===== config.mk =====
export PLATFORM = ihp-sg13g2
export DESIGN_NAME = reset_seq
export DESIGN_NICKNAME = d
export VERILOG_FILES = /design/src/rtl/reset_seq_pkg.sv /design/src/rtl/key_debounce.sv /design/src/rtl/reset_seq.sv
export SDC_FILE = /design/constraint.sdc
export NUM_CORES = 1
export LEC_CHECK = 0
export ABC_AREA = 1
export BUFFER_PORTS_ARGS = -buffer_cell sg13g2_buf_1
export CAP_MARGIN = 30
export CELL_PAD_IN_SITES_DETAIL_PLACEMENT = 0
export CELL_PAD_IN_SITES_GLOBAL_PLACEMENT = 2
export CORE_ASPECT_RATIO = 1.1
export CORE_MARGIN = 20
export CORE_UTILIZATION = 39
export DETAILED_ROUTE_END_ITERATION = 10
export PLACE_DENSITY = 0.84
export SYNTH_ARGS = -nofsm -noshare
export SYNTH_HDL_FRONTEND = slang
export SYNTH_SLANG_ARGS = --single-unit

===== constraint.sdc =====
create_clock -name clk -period 1.4 [get_ports clk]
set_input_delay 0.14 -clock clk [delete_from_list [all_inputs] [get_ports clk]]
set_output_delay 0.14 -clock clk [all_outputs]
set_load 0.05 [all_outputs]

===== src/rtl/reset_seq_pkg.sv =====
`default_nettype none
// ============================================================================
//  Module      : reset_seq_pkg
//  Description : Shared types and helpers for the reset sequencer: the
//                sequencer state encoding and the interval-counter width
//                helper used to size the HOLD/GAP counter.
//  Revision    : 1.0 - initial release
// ============================================================================
package reset_seq_pkg;

    // Sequencer states: both resets held, peripherals released, all released.
    typedef enum logic [1:0] {
        HOLD = 2'd0,
        PUP  = 2'd1,
        RUN  = 2'd2
    } seq_state_t;

    // Width of the shared HOLD/GAP interval counter.
    // It is sized for the larger interval and never narrower than one bit,
    // so that intervals of a single cycle still get a legal vector.
    function automatic int cnt_width(input int hold_cycles, input int gap_cycles);
        int longest;
        int width;
        longest = (hold_cycles > gap_cycles) ? hold_cycles : gap_cycles;
        width   = $clog2(longest);
        return (width < 1) ? 1 : width;
    endfunction

endpackage
`default_nettype wire


===== src/rtl/key_debounce.sv =====
`default_nettype none
// ============================================================================
//  Module      : key_debounce
//  Description : Synchronises the asynchronous active-low board button and
//                debounces it. A single-cycle press pulse is produced once the
//                button has been seen low for DEB_CYCLES consecutive cycles.
//                A further press is only accepted after the button has been
//                seen high again.
//  Revision    : 1.0 - initial release
// ============================================================================
module key_debounce #(
    parameter int DEB_CYCLES = 50000
) (
    input  logic clk,
    input  logic rst,
    input  logic key_n,
    output logic press
);

    // Counter must be able to hold DEB_CYCLES itself (saturation value).
    localparam int c_deb_w = $clog2(DEB_CYCLES + 1);
    localparam logic [c_deb_w-1:0] c_deb_max  = c_deb_w'(DEB_CYCLES);
    localparam logic [c_deb_w-1:0] c_deb_last = c_deb_w'(DEB_CYCLES - 1);

    logic                r_key_meta;
    logic                r_key_s;
    logic [c_deb_w-1:0]  r_deb_cnt;
    logic                r_press;

    // Two-flop synchroniser; idles high (button released) out of reset.
    always_ff @(posedge clk) begin
        if (rst) begin
            r_key_meta <= 1'b1;
            r_key_s    <= 1'b1;
        end else begin
            r_key_meta <= key_n;
            r_key_s    <= r_key_meta;
        end
    end

    // Count consecutive low cycles; clear on any high, hold at the limit so
    // a long press cannot wrap around and fire a second time.
    always_ff @(posedge clk) begin
        if (rst) begin
            r_deb_cnt <= '0;
        end else if (r_key_s) begin
            r_deb_cnt <= '0;
        end else if (r_deb_cnt != c_deb_max) begin
            r_deb_cnt <= r_deb_cnt + 1'b1;
        end
    end

    // Press fires on the same edge the counter reaches the limit.
    always_ff @(posedge clk) begin
        if (rst) begin
            r_press <= 1'b0;
        end else begin
            r_press <= ~r_key_s & (r_deb_cnt == c_deb_last);
        end
    end

    assign press = r_press;

endmodule
`default_nettype wire


===== src/rtl/reset_seq.sv =====
`default_nettype none
// ============================================================================
//  Module      : reset_seq
//  Description : Reset sequencer. Merges a software reset request, a
//                debounced push-button and PLL lock loss into one ordered
//                reset sequence: both resets are held for HOLD_CYCLES locked
//                cycles, peripherals are released, and the core follows
//                GAP_CYCLES later. A one-cycle soft_clr pulse acknowledges an
//                accepted software request so the request register can be
//                cleared.
//  Revision    : 1.0 - initial release
// ============================================================================
module reset_seq
    import reset_seq_pkg::*;
#(
    parameter int HOLD_CYCLES = 16,
    parameter int GAP_CYCLES  = 8,
    parameter int DEB_CYCLES  = 50000
) (
    input  logic clk,
    input  logic rst,
    input  logic soft_req,
    input  logic key_n,
    input  logic pll_locked,
    output logic periph_reset,
    output logic core_reset,
    output logic soft_clr,
    output logic seq_busy
);

    localparam int c_cnt_w = cnt_width(HOLD_CYCLES, GAP_CYCLES);
    localparam logic [c_cnt_w-1:0] c_hold_last = c_cnt_w'(HOLD_CYCLES - 1);
    localparam logic [c_cnt_w-1:0] c_gap_last  = c_cnt_w'(GAP_CYCLES - 1);

    // ------------------------------------------------------------------
    // Input conditioning
    // ------------------------------------------------------------------
    logic r_lock_meta;
    logic r_locked_s;
    logic r_soft_q;
    logic w_press;
    logic w_soft_edge;
    logic w_trigger;

    key_debounce #(
        .DEB_CYCLES (DEB_CYCLES)
    ) u_key_debounce (
        .clk   (clk),
        .rst   (rst),
        .key_n (key_n),
        .press (w_press)
    );

    // PLL lock synchroniser; reads as unlocked out of reset so the hold
    // interval never starts before lock has actually been observed.
    always_ff @(posedge clk) begin
        if (rst) begin
            r_lock_meta <= 1'b0;
            r_locked_s  <= 1'b0;
        end else begin
            r_lock_meta <= pll_locked;
            r_locked_s  <= r_lock_meta;
        end
    end

    // Previous soft request level; a request already high after reset is
    // therefore treated as a fresh edge.
    always_ff @(posedge clk) begin
        if (rst) begin
            r_soft_q <= 1'b0;
        end else begin
            r_soft_q <= soft_req;
        end
    end

    assign w_soft_edge = soft_req & ~r_soft_q;

    // Any cause restarts the sequence; coincident causes merge into one.
    assign w_trigger = w_soft_edge | w_press | ~r_locked_s;

    // ------------------------------------------------------------------
    // Sequencer FSM
    // ------------------------------------------------------------------
    seq_state_t          r_state;
    seq_state_t          w_state_next;
    logic [c_cnt_w-1:0]  r_cnt;
    logic [c_cnt_w-1:0]  w_cnt_next;

    // State and interval counter register.
    always_ff @(posedge clk) begin
        if (rst) begin
            r_state <= HOLD;
            r_cnt   <= '0;
        end else begin
            r_state <= w_state_next;
            r_cnt   <= w_cnt_next;
        end
    end

    // Next-state and counter logic. A trigger always wins and restarts HOLD.
    // In HOLD a missing lock is itself a trigger, so the counter only
    // advances while locked.
    always_comb begin
        w_state_next = r_state;
        w_cnt_next   = r_cnt;
        if (w_trigger) begin
            w_state_next = HOLD;
            w_cnt_next   = '0;
        end else begin
            case (r_state)
                HOLD: begin
                    if (r_cnt == c_hold_last) begin
                        w_state_next = PUP;
                        w_cnt_next   = '0;
                    end else begin
                        w_cnt_next   = r_cnt + 1'b1;
                    end
                end
                PUP: begin
                    if (r_cnt == c_gap_last) begin
                        w_state_next = RUN;
                        w_cnt_next   = '0;
                    end else begin
                        w_cnt_next   = r_cnt + 1'b1;
                    end
                end
                RUN: begin
                    w_state_next = RUN;
                    w_cnt_next   = '0;
                end
                default: begin
                    w_state_next = HOLD;
                    w_cnt_next   = '0;
                end
            endcase
        end
    end

    // ------------------------------------------------------------------
    // Outputs
    // ------------------------------------------------------------------
    logic r_periph_reset;
    logic r_core_reset;
    logic r_seq_busy;
    logic r_soft_clr;

    // Output flops are loaded with the decode of the next state, so they
    // always equal the decode of the state register while staying free of
    // any combinational path from the inputs.
    always_ff @(posedge clk) begin
        if (rst) begin
            r_periph_reset <= 1'b1;
            r_core_reset   <= 1'b1;
            r_seq_busy     <= 1'b1;
            r_soft_clr     <= 1'b0;
        end else begin
            r_periph_reset <= (w_state_next == HOLD);
            r_core_reset   <= (w_state_next != RUN);
            r_seq_busy     <= (w_state_next != RUN);
            r_soft_clr     <= w_soft_edge;
        end
    end

    assign periph_reset = r_periph_reset;
    assign core_reset   = r_core_reset;
    assign seq_busy     = r_seq_busy;
    assign soft_clr     = r_soft_clr;

endmodule
`default_nettype wire

==> impl_metrics.env, run 1 <==
export IMPL_peakVddDrop_uv=3630
export IMPL_drt_total_wl_mm=3.15
export IMPL_path_clk_slew_ps=40
export IMPL_vias_per_cell=4.69
export IMPL_io_buffers=8
export IMPL_yosysTopAreaCellShare_pct=62.3
export IMPL_synth_cells=145
export IMPL_status="finished, final reports clean"
export IMPL_area_delta_synth_final_pct=19.7
export IMPL_die_area_mm2=0.0142
export IMPL_max_freq_ghz=0.745
export IMPL_drt_metal2_wl_mm=1.91
export IMPL_grt_pass1_vias=1000
export IMPL_hold_ws_ps=64.6
export IMPL_final_cells=202
export IMPL_wl_metal4_um=22
export IMPL_setup_violations_final=0
export IMPL_cts_buffer_depth=2
export IMPL_critical_path_class="reg2reg"
export IMPL_dp_cells=186
export IMPL_gp_congestion=0.490
export IMPL_worst_hold_path_type="in2reg"
export IMPL_final_antenna_net_count=0
export IMPL_rrSetupSlack_ps=60
export IMPL_numCtsBuffers=9
export IMPL_cp_start_kind="register"
export IMPL_r2r_cells=9
export IMPL_synth_area_mm2=0.00244
export IMPL_max_slew_margin_rel_pct=91.1
export IMPL_p_leak_nw=195
export IMPL_synth_ff_type="dfrbpq_1"
export IMPL_yosys_top_cells_area="dfrbpq_1 62%, nor2_1 8.0%, nor3_1 7.4%"
export IMPL_pwr_share_seq_pct=72.2
export IMPL_final_nets=208
export IMPL_post_synth_top_count_cell="dfrbpq_1"
export IMPL_worst_pin_slew_ps=224
export IMPL_syn_avg_cell_area_um2=16.8
export IMPL_p_comb_share_pct=1.6
export IMPL_cts_root_buf="buf_4"
export IMPL_reg2reg_to="u_key_debounce.r_deb_cnt[14]"
export IMPL_die_y_um=123
export IMPL_crit_path_max_fanout=5
export IMPL_critPathCapture="u_key_debounce.r_deb_cnt[14]"
export IMPL_drv_fanout=0
export IMPL_hold_violations=0
export IMPL_finalCriticalPeriod_ps=1340
export IMPL_n_tap_cell=0
export IMPL_wl_metal3_mm=1.22
export IMPL_drtIter0Drc=33
export IMPL_clockPowerShare_pct=26.1
export IMPL_ys_ff_latch=31
export IMPL_antennaDiodeCount=0
export IMPL_cts_htree_levels=3
export IMPL_ys_warn_count=1
export IMPL_synth_cell_type_count=20
export IMPL_p_switching_uw=219
export IMPL_numClockSinks=31
export IMPL_rsz0062_at_grt="yes"
export IMPL_grt_max_degree=9
export IMPL_synth_commonest_cells="31 x dfrbpq_1, 27 x nor2_1, 22 x inv_1, 20 x nor3_1, 12 x nand2_1"
export IMPL_yosysTopAreaCell="dfrbpq_1"
export IMPL_crit_path_end_kind="register"
export IMPL_dieWidth_um=115
export IMPL_clk_latency_ps=220
export IMPL_r2r_start="u_key_debounce.r_deb_cnt[1]"
export IMPL_final_util_pct=49.1
export IMPL_synth_seq_area_share_pct=62.3
export IMPL_worst_ep_required_time_ps=1500
export IMPL_switching_share_pct=13.2
export IMPL_drt_pre_antenna_iters=4
export IMPL_drc_errors=0
export IMPL_period_share_pct=95.8
export IMPL_p_int_mw=1.44
export IMPL_antenna_found_initial=0
export IMPL_cts_tree="built"
export IMPL_vias=947
export IMPL_fin_skew_ps=2.78
export IMPL_worstPathArrival_ps=1440
export IMPL_cts_hold_buf=0
export IMPL_grt_use_total_pct=3.52
export IMPL_grt_pass1_wl_mm=5.37
export IMPL_start_util_pct=41.0
export IMPL_ios=9
export IMPL_core_area_mm2=0.00594
export IMPL_drive_gt1_share_pct=9.90
export IMPL_cp_startpoint="u_key_debounce.r_deb_cnt[1]"
export IMPL_hpwl_mm=2.37
export IMPL_wl_per_cell_um=15.6
export IMPL_power_density_mw_per_mm2=568
export IMPL_drv_slew=0
export IMPL_maxCapViolCount=0
export IMPL_rows=21
export IMPL_grt_overflow_total=0
routing by layer:
metal / vias to the layer above / part of all wire, % / GRT usage (%)
Metal1: 568 / - / -
Metal4: 0 / 0.70 / 0
Metal3: 4 / 39 / 5.00
Metal2: 375 / 61 / 9.69
Metal5: - / 0 / 0
registers in the layout (all words and copies together) (netlist names):
name and cells:
u_key_debounce.r_deb_cnt 16, r_cnt 4, r_state 2, periph_reset 1, r_lock_meta 1, r_locked_s 1, r_soft_q 1, seq_busy 1
soft_clr 1, u_key_debounce.press 1, u_key_debounce.r_key_meta 1, u_key_debounce.r_key_s 1
logic make-up (layout without fill, tap and decap cells):
| family | count (synthesis) | count (layout) | share of synthesized area [%] |
|---|---|---|---|
| flip-flops | 31 | 31 | 62.3 |
| AND/OR/NAND/NOR | 81 | 81 | 28.9 |
| other | 1 | 31 | 0.298 |
| buffers and inverters | 26 | 53 | 6.25 |
| AO/OA/AOI/OAI | 6 | 6 | 2.23 |
critical path, stage by stage, from the launching register on:
cell,delay [ps]
dfrbpq_2,190
nand2_2,70
nor3_2,120
nand4_1,180
nor3_2,120
nand3_1,140
nor3_2,180
and2_1,140
nor2_1,40
nor2_2,40
power by group through the flow:
stage / Combinational [mW] / Sequential (mW) / Clock, mW
2_1_floorplan: 0.0168 / 1.21 / 0
3_3_place_gp: 0.0263 / 1.21 / 0
3_5_place_dp: 0.0264 / 1.21 / 0
4_1_cts: 0.0265 / 1.19 / 0.449
5_1_grt: 0.0322 / 1.20 / 0.484
6_report: 0.0272 / 1.20 / 0.433
what timing repair did:
action                                  in CTS  in global routing
resized for setup                            0                  2
setup buffers                                0                  6
endpoints found under the setup margin       0                  4
cell type report:
type                       instances  area [µm²]
fill                             367        3030
sequential                        31        1520
multi-input combinational         87         758
tie                               31         225
timing repair buffer              19         138
inverter                          24         138
clock buffer                       9         131
clock inverter                     1        5.44
cell usage in the layout, fill, tap and decap left out, drive strengths merged:
cell	count
nand4	4
and2	2
nor3	23
buf	28
o21ai	3
tiehi	31
a21oi	3
inv	25
nand3	3
nor2	28
nor2b	4
dfrbpq	31
nand2	14
nand2b	3
worst min-delay path by stage:
stage                      from  cells after the start          end
finish               pll_locked                      2  r_lock_meta
global route         pll_locked                      2  r_lock_meta
CTS                  pll_locked                      2  r_lock_meta
detailed placement  r_lock_meta                      1   r_locked_s
global placement       r_soft_q                      1     soft_clr
floorplan                   rst                      1  r_lock_meta
per-stage QoR:
stage	total power [mW]	setup TNS [ps]	setup WS, ps	area (µm²)
after floorplan	1.23	0	89.4	2650
after global placement	1.23	0	123	2730
after detailed placement	1.23	0	74.1	2730
after CTS	1.67	0	56.6	2870
after global routing	1.71	-156	-75.2	2920
final	1.66	0	58.5	2920
Note: power is estimated with default switching activity, not from simulation.
==> run 2: changes to the inputs <==
--- a/config.mk
+++ b/config.mk
@@ -6,7 +6,7 @@
 export NUM_CORES = 1
 export LEC_CHECK = 0
 export ABC_AREA = 1
-export BUFFER_PORTS_ARGS = -buffer_cell sg13g2_buf_1
+export BUFFER_PORTS_ARGS = -buffer_cell sg13g2_buf_2
 export CAP_MARGIN = 30
 export CELL_PAD_IN_SITES_DETAIL_PLACEMENT = 0
 export CELL_PAD_IN_SITES_GLOBAL_PLACEMENT = 2
==> run 2 against run 1 <==
  * Sequential share of layout area fell by 0.29 points
  * Wire length increased by 4.2%
  * Non-clock buffer count unchanged
  * Largest cell class unchanged
  * Highest routed layer unchanged
  * Sequential cell count unchanged
  * Clock power up 0.9%
  * Worst hold slack better by 16 ps
  * Critical endpoint unchanged
  * Core utilization increased by 0.34 points
==> impl_metrics.env, run 2 (same netlist as run 1, synthesis figures left out) <==
export IMPL_multi_input_area_um2=762
export IMPL_cp_start_kind="register"
export IMPL_final_antenna_net_count=0
export IMPL_cts_htree_levels=3
export IMPL_setup_violations_final=0
export IMPL_gp_congestion=0.490
export IMPL_numCtsBuffers=9
export IMPL_worst_ep_required_time_ps=1500
export IMPL_worst_hold_path_type="in2reg"
export IMPL_area_delta_synth_final_pct=20.6
export IMPL_hold_ws_ps=80.7
export IMPL_drv_slew=0
export IMPL_rsz0062_at_grt="yes"
export IMPL_clk_latency_ps=210
export IMPL_die_area_mm2=0.0142
export IMPL_final_cell_mix="31 x tiehi, 28 x dfrbpq_1, 26 x nor2_1"
export IMPL_grt_pass1_vias=1021
export IMPL_maxCapViolCount=0
export IMPL_vias_per_cell=4.74
export IMPL_fin_area_mm2=0.00294
export IMPL_path_clk_slew_ps=40
export IMPL_worstPathArrival_ps=1390
export IMPL_largestRegisters="u_key_debounce.r_deb_cnt: 16 flops, r_cnt: 4 flops, r_state: 2 flops"
export IMPL_cts_root_buf="buf_4"
export IMPL_grt_pass1_wl_mm=5.67
export IMPL_fin_skew_ps=3.71
export IMPL_period_share_pct=92.7
export IMPL_antenna_found_initial=0
export IMPL_drv_fanout=0
export IMPL_wl_metal4_um=41
export IMPL_grt_max_degree=9
export IMPL_cts_tree="built"
export IMPL_crit_path_max_fanout=5
export IMPL_cts_buffer_depth=2
export IMPL_io_buffers=8
export IMPL_worst_pin_slew_ps=181
export IMPL_final_nets=208
export IMPL_core_area_mm2=0.00594
export IMPL_die_y_um=123
export IMPL_numClockSinks=31
export IMPL_grt_use_total_pct=3.68
export IMPL_status="finished, final reports clean"
export IMPL_drt_total_wl_mm=3.28
export IMPL_layout_commonest_cell="tiehi"
export IMPL_dieWidth_um=115
export IMPL_n_tap_cell=0
export IMPL_finalCriticalPeriod_ps=1300
export IMPL_grt_overflow_total=0
export IMPL_n_fill_cell=353
export IMPL_drtIter0Drc=51
export IMPL_drt_metal2_wl_mm=1.99
export IMPL_ios=9
export IMPL_critical_path_class="reg2reg"
export IMPL_largest_reg_flops=16
export IMPL_max_freq_ghz=0.771
export IMPL_p_leak_nw=197
export IMPL_wl_metal3_mm=1.25
export IMPL_hpwl_mm=2.52
export IMPL_rows=21
export IMPL_crit_path_end_kind="register"
export IMPL_drive_gt1_share_pct=14.9
export IMPL_max_slew_margin_rel_pct=92.8
export IMPL_drc_errors=0
export IMPL_vias=958
export IMPL_start_util_pct=41.0
export IMPL_seq_area_mm2=0.00152
export IMPL_placed_area_mm2=0.00275
export IMPL_peakVddDrop_uv=4310
export IMPL_hold_violations=0
export IMPL_power_density_mw_per_mm2=566
export IMPL_antennaDiodeCount=0
export IMPL_wl_per_cell_um=16.2
export IMPL_drt_pre_antenna_iters=4
export IMPL_regMostFlops="u_key_debounce.r_deb_cnt"
==> run 2: cell count changes in the layout (fill, tap and decap cells not counted) <==
| cell | change |
|---|---|
| buf_1 | -8 |
| nor2_1 | -1 |
| nor2_2 | +1 |
| buf_2 | +8 |
| dfrbpq_1 | -1 |
| dfrbpq_2 | +1 |
==> run 2: repair_timing <==
item                       in CTS  in global routing
setup endpoints to repair       0                  3
hold buffers                    0                  0
setup buffers                   0                  6
gates resized for setup         0                  4
==> run 2: area by class of cell <==
class,instances,share of cell area [%]
Clock buffer,9,4.45
Clock inverter,1,0.185
Inverter,24,4.69
Multi-Input combinational cell,87,25.9
Sequential cell,31,51.9
Tie cell,31,7.66
Timing Repair Buffer,19,5.19
==> run 2: worst max-delay path, stage by stage (launching register included) <==
cell and delay [ps]:
dfrbpq_2 190, nand2_2 70, nor3_2 120, nand4_1 160, nor3_2 110, nand3_1 130, nor3_2 180, and2_1 150
nor2_2 40, nor2_2 40
==> run 2: path summary, 6_finish.rpt <==
| kind | depth (start not counted) | end | slack [ps] | from |
|---|---|---|---|---|
| hold / removal | 2 | r_lock_meta | 80 | pll_locked |
| setup / recovery | 9 | u_key_debounce.r_deb_cnt[14] | 100 | u_key_debounce.r_deb_cnt[1] |
| setup reg to reg | 9 | u_key_debounce.r_deb_cnt[14] | 100 | u_key_debounce.r_deb_cnt[1] |
| hold reg to reg | 1 | r_locked_s | 260 | r_lock_meta |
==> run 2: layer usage <==
| metal | GRT usage (%) | vias to the layer above | share of wire [%] |
|---|---|---|---|
| Metal5 | 0 | - | 0 |
| Metal4 | 0 | 0 | 1.2 |
| Metal3 | 5.15 | 9 | 38 |
| Metal2 | 10.3 | 382 | 61 |
| Metal1 | - | 567 | - |
==> run 2: metrics by stage <==
step	std cells	setup slack (ps)	TNS (ps)	util, %	total power, mW
floorplan	175	89.4	0	-	1.23
finish	202	102	0	49.4	1.66
detailed placement	186	61.1	0	46.2	1.24
global placement	186	123	0	46.2	1.24
global route	202	-10.6	-18.9	49.4	1.72
CTS	196	43.4	0	48.5	1.68
==> run 2: power by group <==
group	internal, mW	switching (mW)	total, mW
sequential	1.19	0.00184	1.20
clock	0.237	0.200	0.437
combinational	0.00840	0.0214	0.0298
==> run 3: changes to the inputs <==
--- a/config.mk
+++ b/config.mk
@@ -15,6 +15,7 @@
 export CORE_UTILIZATION = 39
 export DETAILED_ROUTE_END_ITERATION = 10
 export PLACE_DENSITY = 0.84
+export RECOVER_POWER = 50
 export SYNTH_ARGS = -nofsm -noshare
 export SYNTH_HDL_FRONTEND = slang
 export SYNTH_SLANG_ARGS = --single-unit
==> run 3 against run 2 <==
  * Via count rose by 0.10%
  * Register-to-register slack barely moved
  * Sequential power barely moved
  * Fmax did not move
  * Critical path depth did not move
  * Wire length barely moved
  * First-iteration DRC count fell by 3.9%
  * Worst hold slack barely moved
==> impl_metrics.env, run 3 (same netlist as run 1, synthesis figures left out) <==
export IMPL_status="finished, final reports clean"
export IMPL_grt_overflow_total=0
export IMPL_drv_slew=0
export IMPL_grt_max_degree=9
export IMPL_final_nets=208
export IMPL_grt_pass1_wl_mm=5.67
export IMPL_numClockSinks=31
export IMPL_pwr_share_seq_pct=71.9
export IMPL_path_clk_slew_ps=40
export IMPL_dieWidth_um=115
export IMPL_cts_htree_levels=3
export IMPL_dpl_worst_slack_ps=61.1
export IMPL_crit_path_end_kind="register"
export IMPL_area_delta_synth_final_pct=20.5
export IMPL_crit_buf_inv=0
export IMPL_grt_use_total_pct=3.68
export IMPL_wl_metal3_mm=1.25
export IMPL_cts_buffer_depth=2
export IMPL_rows=21
export IMPL_max_slew_margin_rel_pct=91.4
export IMPL_die_y_um=123
export IMPL_clockPowerShare_pct=26.3
export IMPL_n_fill_cell=354
export IMPL_worst_ep_required_time_ps=1500
export IMPL_power_density_mw_per_mm2=566
export IMPL_wl_metal4_um=41
export IMPL_drc_errors=0
export IMPL_cts_tree="built"
export IMPL_antennaDiodeCount=0
export IMPL_max_freq_ghz=0.771
export IMPL_largest_reg_flops=16
export IMPL_r2r_cells=9
export IMPL_ios=9
export IMPL_p_leak_nw=197
export IMPL_numCtsBuffers=9
export IMPL_setup_violations_final=0
export IMPL_period_share_pct=92.7
export IMPL_io_buffers=8
export IMPL_final_antenna_net_count=0
export IMPL_min_path_cells=2
export IMPL_largestRegisters="u_key_debounce.r_deb_cnt: 16 flops, r_cnt: 4 flops, r_state: 2 flops"
export IMPL_slowest_delay_ps=190
export IMPL_vias=959
export IMPL_start_util_pct=41.0
export IMPL_path_common_cell="nor3_2"
export IMPL_drt_metal2_wl_mm=1.99
export IMPL_wl_per_cell_um=16.2
export IMPL_slowest_stage="dfrbpq_2"
export IMPL_final_cells=202
export IMPL_critical_path_class="reg2reg"
export IMPL_clk_latency_ps=210
export IMPL_cts_hold_buf=0
export IMPL_cp_depth=9
export IMPL_hpwl_mm=2.52
export IMPL_cts_root_buf="buf_4"
export IMPL_drt_total_wl_mm=3.28
export IMPL_p_switching_uw=223
export IMPL_crit_chain="nand2_2 -> nor3_2 -> nand4_1 -> nor3_2 -> nand3_1 -> nor3_2 -> and2_1 -> nor2_2 -> nor2_2"
export IMPL_maxCapViolCount=0
export IMPL_final_cell_mix="31 x tiehi, 28 x dfrbpq_1, 26 x nor2_1"
export IMPL_gp_congestion=0.490
export IMPL_dp_cells=186
export IMPL_hold_violations=0
export IMPL_drive_gt1_share_pct=14.4
export IMPL_crit_path_max_fanout=5
export IMPL_regMostFlops="u_key_debounce.r_deb_cnt"
export IMPL_die_area_mm2=0.0142
export IMPL_drt_pre_antenna_iters=4
export IMPL_p_int_mw=1.44
export IMPL_cp_start_kind="register"
export IMPL_fin_skew_ps=3.71
export IMPL_cp_top_family="simple AND/OR/NAND/NOR gates"
export IMPL_core_area_mm2=0.00594
export IMPL_peakVddDrop_uv=4310
export IMPL_drv_fanout=0
export IMPL_power_mw=1.66
export IMPL_drtIter0Drc=49
export IMPL_grt_pass1_vias=1021
export IMPL_finalCriticalPeriod_ps=1300
export IMPL_worstPathArrival_ps=1390
export IMPL_rsz0062_at_grt="yes"
export IMPL_fin_ws_ps=102
export IMPL_p_comb_share_pct=1.8
export IMPL_worst_pin_slew_ps=216
export IMPL_antenna_found_initial=0
export IMPL_layout_commonest_cell="tiehi"
export IMPL_vias_per_cell=4.75
export IMPL_switching_share_pct=13.4
export IMPL_worst_hold_path_type="in2reg"
export IMPL_n_tap_cell=0
## run 3: power by group through the flow
stage / Clock [mW] / Combinational, mW / Sequential (mW)
3_3_place_gp: 0 / 0.0277 / 1.21
4_1_cts: 0.452 / 0.0283 / 1.19
5_1_grt: 0.494 / 0.0338 / 1.19
2_1_floorplan: 0 / 0.0168 / 1.21
6_report: 0.437 / 0.0295 / 1.20
3_5_place_dp: 0 / 0.0280 / 1.21
## run 3: final cells by class
class | instances | area (µm²) | area share [%]
Sequential cell | 31 | 1520 | 51.9
Multi-Input combinational cell | 87 | 762 | 26.0
Tie cell | 31 | 225 | 7.66
Timing Repair Buffer | 19 | 151 | 5.13
Inverter | 24 | 138 | 4.70
Clock buffer | 9 | 131 | 4.45
Clock inverter | 1 | 5.44 | 0.185
## run 3: worst paths after layout
kind | start | slack, ps | end
min | pll_locked | 80 | r_lock_meta
max | u_key_debounce.r_deb_cnt[1] | 100 | u_key_debounce.r_deb_cnt[14]
max reg2reg | u_key_debounce.r_deb_cnt[1] | 100 | u_key_debounce.r_deb_cnt[14]
min reg2reg | r_lock_meta | 260 | r_locked_s
## run 3: stage by stage
step	hold WS (ps)	setup TNS [ps]	area (µm²)	utilization (%)
finish	80.7	0	2940	49.4
floorplan	193	0	2650	-
global placement	249	0	2750	46.2
detailed placement	253	0	2750	46.2
global route	65.8	-18.9	2940	49.4
CTS	73.9	0	2880	48.5
## run 3: what timing repair did
| item | CTS | global route |
|---|---|---|
| setup endpoints to repair | 0 | 3 |
| resized for setup | 0 | 4 |
| setup buffers | 0 | 6 |
## run 3: routing by layer
| layer | track usage [%] | up-vias | part of all wire [%] |
|---|---|---|---|
| Metal1 | - | 567 | - |
| Metal2 | 10.3 | 383 | 61 |
| Metal3 | 5.15 | 9 | 38 |
| Metal4 | 0 | 0 | 1.2 |
| Metal5 | 0 | - | 0 |
